==> src/rtl/fp_divider.sv <==
// Sequential single-precision divider, z = x / y, one quotient bit per enabled cycle.
// Shares the run/en/stall handshake of the shift-add FP multiplier.
module fp_divider (
  input  logic        clk,
  input  logic        rst,
  input  logic        run,
  input  logic        en,
  input  logic [31:0] x,
  input  logic [31:0] y,
  output logic        stall,
  output logic [31:0] z
);

  localparam logic [4:0] LAST = 5'd26;

  logic [4:0]  s;
  logic [25:0] rem, quo;

  logic [23:0] mx, my;
  logic [25:0] r, d, sel, qprev;
  logic        qbit;

  assign mx    = {1'b1, x[22:0]};
  assign my    = {1'b1, y[22:0]};
  assign r     = (s == 5'd0) ? {2'b00, mx} : rem;
  assign d     = r - {2'b00, my};
  assign qbit  = ~d[25];
  assign sel   = qbit ? d : r;
  assign qprev = (s == 5'd0) ? 26'd0 : quo;
  assign stall = run & (s != LAST);

  // R/Q only advance while bits are still being produced, so the result
  // stays put while run is held with S parked at 26.
  always_ff @(posedge clk or negedge rst) begin
    if (!rst) begin
      s   <= 5'd0;
      rem <= 26'd0;
      quo <= 26'd0;
    end else if (en) begin
      s <= run ? ((s == LAST) ? LAST : s + 5'd1) : 5'd0;
      if (run && s != LAST) begin
        rem <= {sel[24:0], 1'b0};
        quo <= {qprev[24:0], qbit};
      end
    end
  end

  logic [24:0]        m;
  logic               carry;
  logic [22:0]        frac;
  logic [7:0]         xe, ye;
  logic               sign;
  logic signed [9:0]  e;

  assign m    = quo[25] ? quo[25:1] : quo[24:0];
  // m+1 carries out of 25 bits only when m is all ones; otherwise the
  // rounded fraction is (m+1)>>1 restricted to 23 bits.
  assign carry = &m;
  assign frac  = carry ? 23'd0 : (m[23:1] + {22'd0, m[0]});
  assign xe    = x[30:23];
  assign ye    = y[30:23];
  assign sign  = x[31] ^ y[31];
  assign e     = $signed({2'b00, xe} - {2'b00, ye} + 10'd126
                         + {9'd0, quo[25]} + {9'd0, carry});

  always_comb begin
    z = {sign, e[7:0], frac};
    if (xe == 8'd0)             z = 32'd0;
    else if (ye == 8'd0)        z = {sign, 8'hFF, 23'd0};
    else if (e >= 10'sd255)     z = {sign, 8'hFF, 23'd0};
    else if (e <= 10'sd0)       z = 32'd0;
  end

endmodule

==> config.mk <==
export PLATFORM = asap7
export DESIGN_NAME = fp_divider
export DESIGN_NICKNAME = d
export VERILOG_FILES = /design/src/rtl/fp_divider.sv
export SDC_FILE = /design/constraint.sdc
export NUM_CORES = 1
export LEC_CHECK = 0
export BUFFER_PORTS_ARGS = -buffer_cell BUFx4_ASAP7_75t_R
export CORE_UTILIZATION = 60
export CORNER = BC
export CTS_BUF_LIST = BUFx8_ASAP7_75t_R
export DETAILED_ROUTE_END_ITERATION = 10
export GPL_ROUTABILITY_DRIVEN = 0
export GPL_TIMING_DRIVEN = 0
export PLACE_DENSITY = 0.83
export SLEW_MARGIN = 20
export SYNTH_ARGS = -nofsm -noshare
export SYNTH_HDL_FRONTEND = slang
export SYNTH_SLANG_ARGS = --single-unit
==> constraint.sdc <==
# times in ps, capacitances in fF
create_clock -name clk -period 1465 [get_ports clk]
set_input_delay 439.5 -clock clk [delete_from_list [all_inputs] [get_ports clk]]
set_output_delay 439.5 -clock clk [all_outputs]
set_load 2 [all_outputs]
Yosys cells after proc, flatten, opt, wreduce, memory -nomap -nowiden
Index checks and enable logic that the tools add are counted.
{"block": "totals", "wordCells": 34, "ff_bits": 56, "output_inout_bits": 33}
{"block": "op_classes", "n_lt_le_gt_ge": 2, "n_bitwise": 3, "muxes": 11, "eq_ne": 2, "add_sub_neg": 7, "reduce_logical": 6}
{"operator": "two-way mux 32 bit", "count": 4}
{"operator": "two-way mux 25 bit", "count": 3}
{"operator": "two-way mux 26 bit", "count": 1}
{"operator": "subtractor 26 x 24 -> 26 bit", "count": 1}
{"operator": "AND reduction 25 bit", "count": 1}
{"operator": "adder 23 x 1 -> 23 bit", "count": 1}
{"operator": "two-way mux 23 bit", "count": 1}
{"operator": "adder 10 x 1 -> 10 bit", "count": 2}
{"operator": "logical NOT 8 bit", "count": 2}
{"operator": "adder 9 x 8 -> 10 bit (second input constant)", "count": 1}
{"operator": "greater-or-equal comparator 10 x 9 -> 1 bit (second input constant)", "count": 1}
{"operator": "<= comparator 10 x 1 -> 1 bit (second input constant)", "count": 1}
{"operator": "two-way mux 5 bit", "count": 2}
{"operator": "subtractor 8 x 8 -> 9 bit", "count": 1}
{"operator": "adder 5 x 1 -> 5 bit (second input constant)", "count": 1}
{"operator": "== test 5 bit (second input constant)", "count": 1}
{"operator": "logical NOT 5 bit", "count": 1}
{"operator": "!= test 5 bit (second input constant)", "count": 1}
{"operator": "AND reduction 2 bit", "count": 1}
{"operator": "bitwise AND 1 bit", "count": 1}
{"operator": "logical AND 1 bit", "count": 1}
{"operator": "NOT 1 bit", "count": 1}
{"operator": "XOR 1 bit", "count": 1}

Depth between registers and ports, before layout
Gate-level depths: netlist of run 1.
{"block": "depth", "word_depth": 9, "depth_mapped": 23}

Least setup slack after synthesis of run 1
OpenSTA, ideal clock, no wires.
{"block": "synth_timing", "path_kind": "input to output", "startpoint": "input x[23]", "endpoint": "output z[13]", "arrival_time_ps": 753.6, "t_required_ps": 1025.5, "n_path_buf": 1, "cell_stages": 16, "setup_slack_ps": 271.9, "path_cell_list": "INVx1 NAND2x1 MAJx2 MAJx2 FAx1 FAx1 XNOR2x2 XNOR2x2 NAND2x1 NOR2x1 OR2x2 AOI21x1 OA21x2 AND3x1 BUFx2 OA21x2"}
{"block": "synth_between", "elab_chain_len": 9}
{"element": "from (decl)", "line": "8", "source": "input logic [31:0] x,"}
{"element": "subtractor 8 x 8 -> 9 bit", "line": "63", "source": "assign e = $signed({2'b00, xe} - {2'b00, ye} + 10'd126"}
{"element": "adder 9 x 8 -> 10 bit", "line": "63"}
{"element": "adder 10 x 1 -> 10 bit (2 in a row)", "line": "64", "source": "+ {9'd0, quo[25]} + {9'd0, carry});"}
{"element": "<= comparator 10 x 1 -> 1 bit", "line": "71", "source": "else if (e <= 10'sd0) z = 32'd0;"}
{"element": "two-way mux 32 bit", "line": "71"}
{"element": "two-way mux 32 bit", "line": "70", "source": "else if (e >= 10'sd255) z = {sign, 8'hFF, 23'd0};"}
{"element": "two-way mux 32 bit", "line": "69", "source": "else if (ye == 8'd0) z = {sign, 8'hFF, 23'd0};"}
{"element": "two-way mux 32 bit *", "line": "68", "source": "if (xe == 8'd0) z = 32'd0;"}
{"element": "to (decl)", "line": "11", "source": "output logic [31:0] z"}
Every way passes the cells marked *; elsewhere a longest branch is shown, timed or not.

Final worst setup path of run 1
{"block": "layout_timing", "startpoint": "input x[23]", "endpoint": "output z[2]"}
The elaborated chain is that of the path after synthesis.

==> results.yml, run 1 <==
run:
  drv_cap: 0
synth:
  ys_types: 49
  netlist_area_sq_um: 104.3
  async_reset_ff_share_pct: 100.0
  synth_cells: 877
  synth_top_area_share_pct: 20.36
  synthFlopType: "DFFASRHQNx1"
  syn_area_per_cell_sq_um: 0.1189
  seq_area_frac_synth_pct: 20.36
  ys_seq_elements: 56
  synth_top_cell_by_area: "DFFASRHQNx1"
  ys_top_cells_by_area: "DFFASRHQNx1, AND2x2, AO21x1"
  ys_warn_count: 1
timing:
  rsz0062_at_grt: "false"
  clock.fmax_mhz: 801.2
  fin_crit_ps: 1248
  final-hold-violation-count: 0
  period_share_pct: 85.20
  holdWs_ps: 41.70
  setup_viol_count_final: 0
  fin_worst_skew_ps: 5.079
  setup-tns-final_ps: 0
  fin_ws_ps: 216.8
  tightest_slew_ps: 131.9
  slew_headroom_pct: 58.79
  maxSlewViolCount: 0
power_and_ir_drop:
  vdd_ir_drop_max_v: 0.001610
  total_power_uw: 567.0
  p_per_area_mw_per_mm2: 4711
  p_leak_uw: 0.07645
critical_path:
  timing.rr.start: "s[3]"
  crit_start: "x[23]"
  critPathCapture: "z[2]"
  rr_worst_depth: 21
  critical_path_class: "in2out"
  endpoint_kind: "output port"
  worstPathRequired_ps: 1026
  arrival_ps: 809
  start_kind: "primary input"
  r2r-end: "rem[7]"
  r2r_slack_ps: 851
  critical_path.max_fanout: 10
clock_tree:
  clk_pin_slew_ps: 21
  hold_buffers: 0
  cts_root_buffer: "BUFx8"
  tritoncts: "done"
  clock_path_buffers: 2
  clk_latency_ps: 41
  cts.htree.levels: 2
  cts.sinks: 56
  cts_setup_buffers: 0
  cts_resized: 0
  numCtsBuffers: 5
global_route:
  grt_max_degree: 57
  grt_pass1_vias: 7759
  grt.busiest_layer: "M3"
  grt_use_total_pct: 11.94
  m3_usage_pct: 26.99
  m4_usage_pct: 2.467
  use_m2_pct: 25.64
  grt_pass1_wl_um: 3629
  gr-total-overflow: 0
floorplan:
  die_h_um: 15.18
  io_pins: 101
  core_sq_um: 170.1
  fp.dieW_um: 15.18
  start_util_pct: 61.31
  die-area_sq_um: 230.5
  rows: 48
layout:
  nets: 1105
  areaGrowthSynthToFinish_pct: 15.42
  drive_gt1_share_pct: 41.34
  diodes: 0
  fillers: 1021
routing:
  drc: 0
  viasPerCell: 7.471
  first_pass_iters: 4
  vias: 8435
  wl_per_cell_um: 1.999
  drtIter0Drc: 154
  drtAntennaViolNets: 0
  wl_um: 2257
worst_hold_path:
  worstHoldPathCells: 1
  min_path_type: "reg2reg"
  worstHoldStart: "quo[5]"
run_status:
  status: "finished, final reports clean"
place:
  dpl_worst_slack_ps: 217.5
  port-buffer-count: 93
  dp_hpwl_um: 1778
-- final cells by class --
| cell class | instances | area (sq um) | share of cell area, % |
|---|---|---|---|
| timing repair buffer | 93 | 9.492 | 7.887 |
| sequential | 56 | 21.23 | 17.64 |
| inverter | 65 | 2.843 | 2.362 |
| buffer | 53 | 4.928 | 4.095 |
| clock inverter | 3 | 0.5103 | 0.4240 |
| tie | 56 | 2.449 | 2.035 |
| clock buffer | 5 | 0.8748 | 0.7269 |
| tap | 96 | 2.799 | 2.326 |
| multi-input combinational | 702 | 75.22 | 62.50 |
-- worst min-delay path by stage --
stage,end
CTS,quo[5]
detailed placement,quo[5]
global route,quo[5]
floorplan,quo[5]
global placement,quo[5]
finish,quo[5]
-- Yosys cell counts, drive strengths merged (5+ instances only) --
cell type,n
FA,5
OAI21,55
BUF,53
MAJ,21
OA211,28
XOR2,18
AOI211,7
OR4,23
AND2,74
OR2,36
NAND3,8
OR3,69
NAND2,55
NOR2,38
DFFASRHQN,56
XNOR2,39
AND3,46
AND4,8
OA21,38
AO21,76
INV,65
AO32,6
AOI21,22
-- layout by cell type (no fill, tap or decap), types with 42 or more instances in the layout --
cell type and instances:
BUFx4 93, AND2x2 74, AO21x1 74, OR3x1 68, INVx1 65, DFFASRHQNx1 56, TIEHIx1 56, OAI21x1 55
NAND2x1 54, AND3x1 45, BUFx2 42
-- state kept, by name, indices dropped and copies added (netlist names) --
register and count:
s 5, quo 26, rem 25
-- worst max-delay path: stages --
cell	delay, ps
BUFx4	18
INVx1	8
NAND2x1	11
MAJx2	22
MAJx2	21
FAx1	26
FAx1	26
XNOR2x2	26
XNOR2x2	29
NAND2x1	20
NOR2x1	12
OR2x2	21
AOI21x1	16
OA21x2	26
AND3x1	22
BUFx2	24
OA21x2	18
BUFx4	18
-- stage by stage --
stage / cells / utilization [%] / area, sq um
2_1_floorplan: 932 / - / 106.7
3_3_place_gp: 1121 / 69.95 / 119.0
3_5_place_dp: 1121 / 69.95 / 119.0
4_1_cts: 1129 / 70.76 / 120.3
5_1_grt: 1129 / 70.76 / 120.3
6_report: 1129 / 70.76 / 120.3
-- cells by family (layout without fill, tap and decap cells) --
family / count (synthesis) / count (layout) / share of synthesized area (%)
compound gates: 252 / 252 / 27.24
xor+xnor: 57 / 57 / 8.782
fa+ha+maj: 26 / 26 / 3.622
buf+inv: 118 / 219 / 7.454
flops: 56 / 56 / 20.36
other cells: 1 / 56 / 0.04195
simple gates: 367 / 367 / 32.50
-- per-layer routing --
layer,up-vias,routed length [um]
M7,-,0
M6,0,0
M5,0,56
M4,64,212
M3,489,1202
M2,4572,785
M1,3310,-
-- report_power, final --
part	leakage (uW)	internal, uW	switching (uW)
sequential	0.00616	71.0	16.5
combinational	0.0693	225	215
clock	0.00100	17.3	22.5
Note: power is estimated with default switching activity, not from simulation.
==> run 2: changes to the inputs <==
--- a/config.mk
+++ b/config.mk
@@ -5,14 +5,14 @@
 export SDC_FILE = /design/constraint.sdc
 export NUM_CORES = 1
 export LEC_CHECK = 0
-export BUFFER_PORTS_ARGS = -buffer_cell BUFx4_ASAP7_75t_R
 export CORE_UTILIZATION = 60
 export CORNER = BC
 export CTS_BUF_LIST = BUFx8_ASAP7_75t_R
 export DETAILED_ROUTE_END_ITERATION = 10
+export DONT_BUFFER_PORTS = 1
 export GPL_ROUTABILITY_DRIVEN = 0
 export GPL_TIMING_DRIVEN = 0
-export PLACE_DENSITY = 0.83
+export PLACE_DENSITY = 0.78
 export SLEW_MARGIN = 20
 export SYNTH_ARGS = -nofsm -noshare
 export SYNTH_HDL_FRONTEND = slang
==> run 2 against run 1 <==
Net effect: design area fell by 7.9%; routed wire length decreased by 0.75%; largest power group unchanged; largest cell class unchanged; sequential power is essentially flat; sequential share of layout area is 1.5 points higher.
==> results.yml, run 2 (synthesis results as in run 1) <==
run_status:
  status: "finished, final reports clean"
critical_path:
  critical_path_class: "in2out"
  r2r_slack_ps: 847
  rr_worst_depth: 21
  start_kind: "primary input"
  r2r-end: "rem[7]"
  worstPathRequired_ps: 1026
  arrival_ps: 773
  critical_path.max_fanout: 10
  timing.rr.start: "s[3]"
  endpoint_kind: "output port"
clock_tree:
  cts.sinks: 56
  tritoncts: "done"
  clk_latency_ps: 40
  cts_setup_buffers: 0
  cts.htree.levels: 2
  cts_root_buffer: "BUFx8"
  numCtsBuffers: 5
  clk_pin_slew_ps: 16
  hold_buffers: 0
  cts_resized: 0
  clock_path_buffers: 2
routing:
  drc: 0
  viasPerCell: 7.767
  wl_per_cell_um: 2.162
  vias: 8047
  drtAntennaViolNets: 0
  drtIter0Drc: 195
  wl_um: 2240
  first_pass_iters: 4
global_route:
  grt_max_degree: 57
  grt_use_total_pct: 11.95
  gr-total-overflow: 0
  grt_pass1_vias: 7497
  grt_pass1_wl_um: 3583
power_and_ir_drop:
  pwr-share-clk_pct: 7.4
  intPower_uw: 300.6
  seqPwrFrac_pct: 16.0
  p_leak_uw: 0.06876
  vdd_ir_drop_max_v: 0.001398
  p_per_area_mw_per_mm2: 4939
  switchingPower_uw: 247.0
  netSwitchingFraction_pct: 45.10
  p_comb_share_pct: 76.6
worst_hold_path:
  min_path_type: "reg2reg"
  hold_end: "quo[7]"
  worstHoldStart: "quo[7]"
  worstHoldPathCells: 1
timing:
  period_share_pct: 82.75
  maxSlewViolCount: 0
  clock.fmax_mhz: 824.9
  final-hold-violation-count: 0
  setup_viol_count_final: 0
  tightest_slew_ps: 87.11
  setup-tns-final_ps: 0
  fin_worst_skew_ps: 3.256
  rsz0062_at_grt: "false"
  slew_headroom_pct: 72.78
  fin_crit_ps: 1212
floorplan:
  core_sq_um: 170.1
  fp.dieW_um: 15.18
  io_pins: 101
  rows: 48
  die_h_um: 15.18
  die-area_sq_um: 230.5
  start_util_pct: 61.31
layout:
  regArea_sq_um: 21.23
  largest_registers: "quo: 26 flops, rem: 25 flops, s: 5 flops"
  areaGrowthSynthToFinish_pct: 6.348
  fillers: 999
  drive_gt1_share_pct: 35.53
  nets: 1012
  layout.cells.non_filler: 1036
  top_register: "quo"
  diodes: 0
  fin_util_pct: 65.20
  multi_input_area_sq_um: 75.22
  mostFrequentLayoutCells: "AND2x2, AO21x1, OR3x1"
  largest_reg_flops: 26
run:
  drv_cap: 0
place:
  dpl.cell_count: 1028
  dp_hpwl_um: 1726
  port-buffer-count: 0
-- run 2: final cells by class --
type	instances	share of cell area, %
tie cells	56	2.209
well taps	96	2.525
inverters	65	2.564
multi-input cells	702	67.84
flip-flops and latches	56	19.15
clock inverters	3	0.4865
plain buffers	53	4.444
clock buffers	5	0.7890
-- run 2: metrics by stage --
stage          hold WS, ps  setup WS, ps  power (uW)  area (sq um)
2_1_floorplan        38.60         271.9       466.4         106.7
3_3_place_gp         40.70         253.3       503.1         109.5
3_5_place_dp         40.47         251.9       504.8         109.5
4_1_cts              40.71         251.7       545.2         110.9
5_1_grt              41.95         239.3       565.3         110.9
6_report             40.92         252.8       547.6         110.9
-- run 2: worst max-delay path: stages --
cell and delay [ps]:
INVx1 5, NAND2x1 10, MAJx2 22, MAJx2 21, FAx1 26, FAx1 26
XNOR2x2 26, XNOR2x2 29, NAND2x1 19, NOR2x1 12, OR2x2 22, AOI21x1 16
OA21x2 26, AND3x1 22, BUFx2 24, OA21x2 22
-- run 2: power groups by stage --
stage | registers, uW | logic (uW) | clock network [uW]
5_1_grt | 88.6 | 434 | 42.2
3_3_place_gp | 88.6 | 415 | 0
3_5_place_dp | 88.4 | 416 | 0
2_1_floorplan | 86.3 | 380 | 0
4_1_cts | 87.4 | 417 | 40.7
6_report | 87.5 | 420 | 40.4
-- run 2: how the worst max path moves through the flow --
| stage | to | slack, ps | start |
|---|---|---|---|
| final | z[2] | 253 | x[23] |
| after global routing | z[2] | 239 | x[23] |
| after CTS | z[2] | 252 | x[23] |
| after detailed placement | z[2] | 252 | x[23] |
| after global placement | z[2] | 253 | x[23] |
| after floorplan | z[13] | 272 | x[23] |
-- run 2: routing by layer --
metal / part of all wire [%] / vias to the layer above / global-route usage [%] / wire (um)
M7: 0 / - / 0 / 0
M4: 11 / 83 / 3.295 / 241
M5: 4.3 / 0 / 3.268 / 96
M1: - / 3124 / - / -
M3: 50 / 461 / 25.30 / 1119
M6: 0 / 0 / 0 / 0
M2: 35 / 4379 / 25.96 / 782
